## src/rtl/multiword_add_pkg.sv

```systemverilog
// Shared types and default sizing for the multi-word adder sequencer.
// A word of B*N bits is added one B-bit slice per clock.
package multiword_add_pkg;

    typedef enum logic [1:0] {
        IDLE = 2'd0,
        RUN  = 2'd1,
        DONE = 2'd2
    } state_t;

    localparam int B_DEF = 4;
    localparam int N_DEF = 4;

endpackage

```

## src/rtl/ripple_carry_B_bit.sv

```systemverilog
// B-bit ripple-carry adder slice with a group propagate flag.
// Purely combinational; the sequencer chains carries across clock cycles.
module ripple_carry_B_bit #(
    parameter int B = 4
) (
    input  logic [B-1:0] a,
    input  logic [B-1:0] b,
    input  logic         cin,
    output logic [B-1:0] sum,
    output logic         cout,
    output logic         p
);

    logic [B:0] c;

    always_comb begin
        c[0] = cin;
        for (int i = 0; i < B; i++) begin
            sum[i]   = a[i] ^ b[i] ^ c[i];
            c[i + 1] = (a[i] & b[i]) | ((a[i] ^ b[i]) & c[i]);
        end
    end

    assign cout = c[B];
    // The slice propagates a carry straight through only if every bit differs.
    assign p    = &(a ^ b);

endmodule

```

## src/rtl/multiword_add_ctrl.sv

```systemverilog
// Adds two B*N-bit words by running one shared B-bit adder slice over N cycles,
// LSB slice first, with the inter-slice carry held in a register.
module multiword_add_ctrl
    import multiword_add_pkg::*;
#(
    parameter int B  = B_DEF,
    parameter int N  = N_DEF,
    parameter int CW = (N > 1) ? $clog2(N) : 1
) (
    input  logic           clk,
    input  logic           rst_n,
    input  logic           start,
    input  logic [B*N-1:0] a,
    input  logic [B*N-1:0] b,
    input  logic           cin,
    output logic           busy,
    output logic           done,
    output logic [B*N-1:0] sum,
    output logic           cout,
    output logic           p,
    output state_t         state_dbg
);

    localparam int W = B * N;

    // Handshake: start is sampled only in IDLE or DONE (busy low); an accepted
    // start captures a, b and cin. done pulses for one cycle when sum, cout and p
    // are final, and they hold until the next accepted start. start during RUN
    // is dropped, not queued.

    state_t         state;
    logic [W-1:0]   a_r;
    logic [W-1:0]   b_r;
    logic           carry_r;
    logic           p_acc;
    logic [CW-1:0]  idx;
    logic [W-1:0]   sum_r;
    logic           cout_r;
    logic           p_r;

    logic [B-1:0]   sl_a;
    logic [B-1:0]   sl_b;
    logic [B-1:0]   sl_sum;
    logic           sl_cout;
    logic           sl_p;

    assign sl_a = a_r[int'(idx) * B +: B];
    assign sl_b = b_r[int'(idx) * B +: B];

    ripple_carry_B_bit #(.B(B)) u_slice (
        .a    (sl_a),
        .b    (sl_b),
        .cin  (carry_r),
        .sum  (sl_sum),
        .cout (sl_cout),
        .p    (sl_p)
    );

    always_ff @(posedge clk or negedge rst_n) begin
        if (!rst_n) begin
            state   <= IDLE;
            a_r     <= '0;
            b_r     <= '0;
            carry_r <= 1'b0;
            p_acc   <= 1'b0;
            idx     <= '0;
            sum_r   <= '0;
            cout_r  <= 1'b0;
            p_r     <= 1'b0;
        end else begin
            case (state)
                IDLE, DONE: begin
                    if (start) begin
                        a_r     <= a;
                        b_r     <= b;
                        carry_r <= cin;
                        p_acc   <= 1'b1;
                        idx     <= '0;
                        state   <= RUN;
                    end else begin
                        state   <= IDLE;
                    end
                end
                RUN: begin
                    sum_r[int'(idx) * B +: B] <= sl_sum;
                    carry_r <= sl_cout;
                    p_acc   <= p_acc & sl_p;
                    // idx only wraps through the IDLE/DONE capture, never by overflow.
                    if (idx == CW'(N - 1)) begin
                        cout_r <= sl_cout;
                        p_r    <= p_acc & sl_p;
                        state  <= DONE;
                    end else begin
                        idx    <= idx + 1'b1;
                    end
                end
                default: state <= IDLE;
            endcase
        end
    end

    assign busy      = (state == RUN);
    assign done      = (state == DONE);
    assign sum       = sum_r;
    assign cout      = cout_r;
    assign p         = p_r;
    assign state_dbg = state;

endmodule

```

## config.mk

```make
export PLATFORM = ihp-sg13g2
export DESIGN_NAME = multiword_add_ctrl
export DESIGN_NICKNAME = d
export VERILOG_FILES = /design/src/rtl/multiword_add_pkg.sv /design/src/rtl/ripple_carry_B_bit.sv /design/src/rtl/multiword_add_ctrl.sv
export SDC_FILE = /design/constraint.sdc
export NUM_CORES = 1
export LEC_CHECK = 0
export BUFFER_PORTS_ARGS = -buffer_cell sg13g2_buf_2
export CAP_MARGIN = 20
export CORE_MARGIN = 20
export CORE_UTILIZATION = 40
export CTS_BUF_LIST = sg13g2_buf_4
export CTS_CLUSTER_DIAMETER = 100
export DETAILED_ROUTE_END_ITERATION = 8
export SETUP_SLACK_MARGIN = 0.02
export SYNTH_ARGS = -nofsm -noshare
export SYNTH_HDL_FRONTEND = slang
export SYNTH_SLANG_ARGS = --single-unit
```

## constraint.sdc

```tcl
create_clock -name clk -period 1.95 [get_ports clk]
set_input_delay 0.0975 -clock clk [delete_from_list [all_inputs] [get_ports clk]]
set_output_delay 0.0975 -clock clk [all_outputs]
set_load 0.02 [all_outputs]
```

==> impl_results.md, run 1 <==
- Status: finished clean
- Largest net degree at the start of global routing: 9
- RD Place Congestion: 0.5469
- First-pass iteration count of the detailed router: 4
- Yosys top cell by area: dfrbpq_1
- Max Clock Freq: 0.6424 GHz
- Yosys warnings: 1
- Clock root buffer: buf_4
- Worst slew margin: 81.35%
- P&R area growth vs syn: 13.99%
- Syn_area_per_cell: roughly 27 um^2
- Clk buf depth: 2
- Postcts setup bufs: 0
- Synthesized cell area: 4552 um^2
- I/O pin count: between 50 and 60
- Post-Route Skew: 0.002879 ns
- Max-Cap Viols: 0
- Critical path class: reg -> reg
- Total grt overflow: 0
- # placed instances: 236
- Core ar.: roughly 11000 um^2
- Final nets: 283
- ANT nets after route: 0
- Reg2reg start: idx[0]
- Setup crit start: idx[0]
- Setup repair after global routing missed its margin: no
- Worst skew pair latency: roughly 0.24 ns
- Sequential-to-total area share from yosys stat: around 60%
- Routed wire length: 7.619 mm
- Via count: 1471
- Vias/cell: 6.004
- Min-delay worst type: in -> reg
- Initial DRC count: 33
- Htree depth: 3
- FF+latch count, synth: 56
- Final setup violation count: 0
- Area share of the largest cell type after synthesis: 60.26%
- CTS buffer count: 9
- Global Route Usage Sum: 5.084%
- Worst Path Arrival: 1.68 ns
- Period utilization: 79.83%
- HPWL reported at the end of detailed placement: roughly 6.1 mm
- Cell Rows: 27
- Pin slew with the least headroom to its limit: around 0.47 ns
- Hold Path Origin: a[5]
- Die Area: roughly 22000 um^2
- Min Tclk post-route: 1.557 ns
- Slew Viols, Final: 0
- Clk pin slew, worst setup/hold paths: around 0.050 ns
- R2r setup slk: 0.39 ns
- Top cells by area, synth: dfrbpq_1, mux2_1, mux4_1
- Number of global-route vias before repair: 1726
- Cell count after synthesis: 169
- Starting Density: 42.05%
- Port-buffer cells: 57
- Critical path required time: 2.07 ns
- Crit Path Max Fanout: 6
- TritonCTS clock tree: built
- Ys flop type: dfrbpq_1
- Final Non-Filler Cells: 245
- Die width: 146.7 um
- CTS Hold Bufs: 0
- Final WS setup: 0.3933 ns
- Synth unique cells: 25
- N_diodes: 0
- Place WS: approximately 0.40 ns
- Max-fanout violation count: 0
- Cell with the most instances after synthesis: dfrbpq_1
- Resize count post-CTS: 0
- Initial antenna violation count: 0
- Final Hold Vio Count: 0
- Startpoint types: flip-flop
- Number of tapcells: 0
- Wire per inst: 31.10 um
- Setup TNS Final: 0 ns
- Die height: 146.7 um
- CTS Sinks: 56
- List of most frequent post-synthesis cells: dfrbpq_1, mux2_1, nor2_1, mux4_1, xnor2_1
- Syn Nets: 205
- Drt drc: 0
- Share of cells above drive strength 1: between 20 and 30%
- First-pass GRT wire length: 11.71 mm
- CP endpoint kind: flip-flop
[registers in the layout (all words and copies together), names as in the netlist]
signal     cells
p_acc          1
sum           16
idx            2
b_r           16
state_dbg      2
cout           1
p              1
a_r           16
carry_r        1
[worst paths after layout]
path	to	depth (start not counted)
worst max-delay path	sum[7]	7
worst min-delay path	a_r[5]	2
worst max register to register	sum[7]	7
worst min register to register	p	2
max in group asynchronous	b_r[15]	3
min in group asynchronous	b_r[4]	1
[layer usage]
layer	track usage, %	vias to the layer above	wire [um]
Metal2	11.93	651	3856
Metal3	8.767	6	3728
Metal5	0	-	0
Metal4	0	0	34
Metal1	-	814	-
[cell usage in the layout, fill, tap and decap left out]
cell type / instances
mux4_1: 8
a21oi_2: 2
dfrbpq_1: 56
or2_1: 2
nand2_1: 3
a221oi_1: 1
and3_1: 1
nor2b_1: 2
nor2_1: 9
buf_4: 9
inv_1: 2
nor3_1: 2
nand2b_1: 2
xnor2_1: 6
o21ai_1: 5
buf_2: 58
a22oi_1: 2
nor2_2: 2
xor2_1: 2
a21oi_1: 3
nand3_1: 1
buf_1: 18
or4_1: 1
mux2_1: 48
[area by class of cell]
type	count	area (um^2)
repair buffers	76	656.8
inverters	2	10.89
fillers	613	5637
multi-input cells	102	1647
flip-flops and latches	56	2743
clock buffers	9	130.6
[critical path: stages (launching register included)]
cell and delay [ns]:
dfrbpq_1 0.30, buf_1 0.25, mux4_1 0.33, nor2_2 0.09, nor2_1 0.05, a22oi_1 0.10, xor2_1 0.19, mux2_1 0.13
[stage by stage]
stage | util (%) | hold slack [ns] | cell area, um^2
after CTS | 47.93 | 0.03951 | 5189
after floorplan | - | 0.1945 | 4552
after global placement | 46.72 | 0.2853 | 5059
after global routing | 47.93 | 0.01984 | 5189
after detailed placement | 46.72 | 0.2856 | 5059
final | 47.93 | 0.04699 | 5189
[logic make-up after synthesis]
kind of cell / count (synthesis) / synth area share, %
flip-flops: 56 / 60.26
AO/OA/AOI/OAI: 13 / 3.027
multiplexers: 56 / 25.83
XOR/XNOR: 8 / 2.551
AND/OR/NAND/NOR: 25 / 4.783
buffers and inverters: 11 / 3.547
Power of run 1 is left out: the tool's default activity adds up to more than one toggle a clock period on the data nets, which glitch-free logic cannot reach.
==> run 2, diff against run 1 <==
Clock period 1.95 ns to 1.6 ns, I/O delays scaled along.
==> run 2 against run 1 <==
  * Fmax rose by 11%
  * Highest routed layer unchanged
  * Critical endpoint unchanged
  * First-iteration DRC count increased by 6.1%
  * Clock-buffer cell count is the same
  * Clock skew up 0.0016 ns
  * Sequential share of layout area fell by 0.44 points
  * Non-clock buffer count increased by 4
==> impl_results.md, run 2 (synthesized netlist as in run 1, its figures left out) <==
- Htree depth: 3 (unchanged)
- Number of global-route vias before repair: 1731 (+0.29%)
- CTS buffer count: 9 (unchanged)
- Die Area: 21520 um^2 (unchanged)
- Die width: 146.7 um (unchanged)
- Setup crit start: idx[0]
- P&R area growth vs syn: 14.95%
- RD Place Congestion: 0.5404 (-1.2%)
- Setup TNS Final: 0 ns (unchanged)
- Max-Cap Viols: 0 (unchanged)
- Postcts setup bufs: 0 (unchanged)
- Startpoint types: flip-flop
- Fill count: 604 (-1.5%)
- Worst Path Arrival: 1.52 ns (-0.16 ns)
- Reg2reg end: sum[7]
- Clk pin slew, worst setup/hold paths: 0.05 ns (about the same)
- Reg2Reg Depth: 7 (unchanged)
- Routed wire length: 7.546 mm (-0.96%)
- Clock root buffer: buf_4
- HPWL reported at the end of detailed placement: 6.095 mm (-0.31%)
- Commonest non-fill, non-tap cells in the layout: buf_2, dfrbpq_1, mux2_1
- Core ar.: 10830 um^2 (unchanged)
- Wire per inst: 30.31 um (-2.5%)
- Share of cells above drive strength 1: 28.51% (-0.47 points)
- Port-buffer cells: 57 (unchanged)
- Slew Viols, Final: 0 (unchanged)
- Max-fanout violation count: 0 (unchanged)
- Critical path class: reg -> reg
- First-pass iteration count of the detailed router: 4 (unchanged)
- R2r setup slk: 0.20 ns (-0.19 ns)
- Die height: 146.7 um (unchanged)
- N_diodes: 0 (unchanged)
- First-pass GRT wire length: 11.64 mm (-0.61%)
- Min-delay worst type: in -> async
- Period utilization: 87.45% (+7.6 points)
- Final setup violation count: 0 (unchanged)
- Min Tclk post-route: 1.399 ns (-0.1575 ns)
- ANT nets after route: 0 (unchanged)
- CTS Hold Bufs: 0 (unchanged)
- Reg2reg start: idx[0]
- Initial antenna violation count: 0 (unchanged)
- CP endpoint kind: flip-flop
- Number of tapcells: 0 (unchanged)
- Largest net degree at the start of global routing: 9 (unchanged)
- Max Clock Freq: 0.7147 GHz (+11%)
- Commonest non-fill, non-tap cell in the layout: buf_2
- Worst skew pair latency: 0.23 ns (about the same)
- Post-Route Skew: 0.004438 ns (+0.001559 ns)
- Clk buf depth: 2 (unchanged)
- Global Route Usage Sum: 4.987% (-0.098 points)
- Final Hold Vio Count: 0 (unchanged)
- CTS Sinks: 56 (unchanged)
- Crit Path Max Fanout: 8 (+2)
- TritonCTS clock tree: built
- Resize count post-CTS: 0 (unchanged)
- Cell Rows: 27 (unchanged)
- Final nets: 287 (+1.4%)
- Starting Density: 42.05% (unchanged)
- Critical path required time: 1.72 ns (-0.35 ns)
- Pin slew with the least headroom to its limit: 0.4392 ns (-0.02853 ns)
- Total grt overflow: 0 (unchanged)
- Initial DRC count: 35 (+6.1%)
- Vias/cell: 6.088 (+1.4%)
- Status: finished clean
- Via count: 1516 (+3.1%)
- Drt drc: 0 (unchanged)
- I/O pin count: 58 (unchanged)
- Setup repair after global routing missed its margin: no
- Worst slew margin: 82.48% (+1.1 points)
## run 2: cell types whose count changed in the layout (fill, tap and decap cells not counted), sizes merged
cell  delta
buf      +4
## run 2: final cells by class
class                   count  area, um^2  area share [%]
clock buffers               9       130.6           2.497
inverters                   2       10.89          0.2080
multi-input cells         102        1647           31.48
flip-flops and latches     56        2743           52.43
repair buffers             80       700.4           13.38
## run 2: stage by stage
| stage | instances | setup WS, ns | area, um^2 | hold slack (ns) | util, % |
|---|---|---|---|---|---|
| after floorplan | 169 | 0.3838 | 4552 | 0.1770 | - |
| after global placement | 240 | 0.2257 | 5102 | 0.2581 | 47.13 |
| after detailed placement | 240 | 0.2167 | 5102 | 0.2599 | 47.13 |
| after CTS | 249 | 0.1941 | 5233 | 0.008219 | 48.33 |
| after global routing | 249 | 0.09216 | 5233 | 0.0006532 | 48.33 |
| final | 249 | 0.2008 | 5233 | 0.01721 | 48.33 |
## run 2: worst max path at each step
stage,end,slack (ns),cells past startpoint
after floorplan,sum[7],0.38,8
after global placement,cout,0.23,7
after detailed placement,sum[7],0.22,7
after CTS,sum[7],0.19,7
after global routing,sum[3],0.09,7
final,sum[7],0.20,7
## run 2: critical path, cell delays in order, from the launching register on
cell	delay, ns
dfrbpq_1	0.20
buf_1	0.20
mux4_1	0.35
nor2_2	0.08
nor2_1	0.04
a22oi_1	0.10
xor2_1	0.19
mux2_1	0.13
## run 2: layer usage
layer | GRT usage (%) | routed length [um] | share of wire, %
Metal3 | 8.491 | 3715 | 49
Metal2 | 11.84 | 3790 | 50
Metal5 | 0 | 0 | 0
Metal4 | 0 | 40 | 0.53
Power of run 2 is left out for the same reason.
==> run 3, diff against run 2 <==
Settings changed: GPL_TIMING_DRIVEN set to 0.
==> run 3 against run 2 <==
  * Clock skew decreased by 0.00095 ns
  * Design area up 2.0%
  * Worst hold slack better by 0.014 ns
  * Fmax decreased by 4.2%
  * Clock-buffer cell count unchanged
  * Highest routed layer unchanged
  * Final cell count increased by 1.2%
==> impl_results.md, run 3 (synthesized netlist as in run 1, its figures left out) <==
- Period utilization: 91.29% (+3.8 points)
- Commonest non-fill, non-tap cell in the layout: buf_2
- Max Clock Freq: 0.6846 GHz (-4.2%)
- Crit Path Max Fanout: 8 (unchanged)
- Postcts setup bufs: 0 (unchanged)
- CTS buffer count: 9 (unchanged)
- Final setup violation count: 0 (unchanged)
- Delay of the slowest critical-path stage: 0.30 ns (-0.05 ns)
- Vias/cell: 6.079 (-0.15%)
- I/O pin count: 58 (unchanged)
- ANT nets after route: 0 (unchanged)
- Slew Viols, Final: 0 (unchanged)
- Core ar.: 10830 um^2 (unchanged)
- Routed wire length: 8.058 mm (+6.8%)
- Final nets: 290 (+1.0%)
- TritonCTS clock tree: built
- Total grt overflow: 0 (unchanged)
- # placed instances: 243 (+1.3%)
- Number of global-route vias before repair: 1783 (+3.0%)
- Port-buffer cells: 57 (unchanged)
- Via count: 1532 (+1.1%)
- Max-fanout violation count: 0 (unchanged)
- Htree depth: 3 (unchanged)
- P&R area growth vs syn: 17.26%
- Starting Density: 42.05% (unchanged)
- Metal2 global-route usage: 12.23% (+0.39 points)
- Final Non-Filler Cells: 252 (+1.2%)
- Critical path class: reg -> reg
- Critical path required time: 1.72 ns (about the same)
- CP endpoint kind: flip-flop
- Initial antenna violation count: 0 (unchanged)
- Pin slew with the least headroom to its limit: 0.3954 ns (-0.04377 ns)
- Number of tapcells: 0 (unchanged)
- Setup crit start: idx[0]
- Bufs and invs on worst path: 3 (+2)
- Clock root buffer: buf_4
- HPWL reported at the end of detailed placement: 6.438 mm (+5.6%)
- Die height: 146.7 um (unchanged)
- Die Area: 21520 um^2 (unchanged)
- Global Route Metal4 Usage: 0% (unchanged)
- Hold Path Origin: a[4]
- Hold slack: 0.03073 ns (+0.01352 ns)
- Share of cells above drive strength 1: 31.35% (+2.8 points)
- Largest net degree at the start of global routing: 9 (unchanged)
- Status: finished clean
- First-pass iteration count of the detailed router: 4 (unchanged)
- Global Route Usage Sum: 5.293% (+0.31 points)
- Crit path max-delay cell type: mux4_1
- Setup repair after global routing missed its margin: no
- CP cell instances: buf_16, buf_16, buf_4, mux4_1, nor2_2, nor2_1, a22oi_1, xor2_1, mux2_1
- Wl on Metal2: 4.106 mm (+8.3%)
- Post-Route Skew: 0.003485 ns (-0.0009528 ns)
- CTS Sinks: 56 (unchanged)
- Global route hottest layer: Metal2
- Min Tclk post-route: 1.461 ns (+0.06146 ns)
- Min-delay worst type: in -> reg
- Clk buf depth: 2 (unchanged)
- RD Place Congestion: 0.5424 (+0.37%)
- Most common cell on crit path: buf_16
- Commonest non-fill, non-tap cells in the layout: buf_2, dfrbpq_1, mux2_1
- Drt drc: 0 (unchanged)
- Max-Cap Viols: 0 (unchanged)
- CP top delay family: multiplexers
- Worst skew pair latency: 0.23 ns (about the same)
- Clk pin slew, worst setup/hold paths: 0.05 ns (about the same)
- Final Hold Vio Count: 0 (unchanged)
- Worst Path Arrival: 1.58 ns (+0.06 ns)
- DR WL Metal4: 26 um (-35%)
- Metal3 Use GR: 9.271% (+0.78 points)
- Worst slew margin: 84.23% (+1.7 points)
- Reg2reg start: idx[0]
- N_diodes: 0 (unchanged)
- Initial DRC count: 40 (+14%)
- Wire per inst: 31.98 um (+5.5%)
- Metal3 routed wirelength: 3.926 mm (+5.7%)
- First-pass GRT wire length: 12.25 mm (+5.2%)
- Die width: 146.7 um (unchanged)
- Startpoint types: flip-flop
- Cell Rows: 27 (unchanged)
- R2r setup slk: 0.14 ns (-0.06 ns)
## run 3: changes by cell type in the layout (fill, tap and decap cells not counted), sizes merged
cell,delta
buf,+3
## run 3: timing repair
| item | 4_1_cts | 5_1_grt |
|---|---|---|
| hold buffers | 0 | 0 |
| endpoints found under the setup margin | 13 | 18 |
| gates resized for setup | 1 | 5 |
| endpoints found under the hold margin | 0 | 0 |
## run 3: final cells by class
| cell class | count | area (um^2) |
|---|---|---|
| Sequential cell | 56 | 2745 |
| Inverter | 2 | 10.89 |
| Multi-Input combinational cell | 102 | 1647 |
| Fill cell | 608 | 5489 |
| Timing Repair Buffer | 74 | 653.2 |
| Clock buffer | 9 | 130.6 |
| Buffer | 9 | 150.6 |
## run 3: through the flow
stage               instance area (um^2)  setup slack, ns  utilization, %  setup TNS [ns]
finish                              5338           0.1393           49.30               0
global route                        5338          0.04305           49.30               0
CTS                                 5325          0.02999           49.19               0
detailed placement                  5193         -0.07641           47.96         -0.2937
global placement                    5069           0.2358           46.82               0
floorplan                           4552           0.3838               -               0
## run 3: per-layer routing
layer   up-vias  part of all wire (%)
Metal1      826                     -
Metal5        -                     0
Metal4        0                  0.32
Metal2      699                    51
Metal3        7                    49
## run 3: final timing paths
kind	to	depth (start not counted)
max in group asynchronous	sum[14]	3
worst max-delay path	sum[7]	9
worst max register to register	sum[7]	9
worst min-delay path	a_r[4]	2
min in group asynchronous	sum[3]	3
worst min register to register	p	2
Power of run 3 is left out for the same reason.
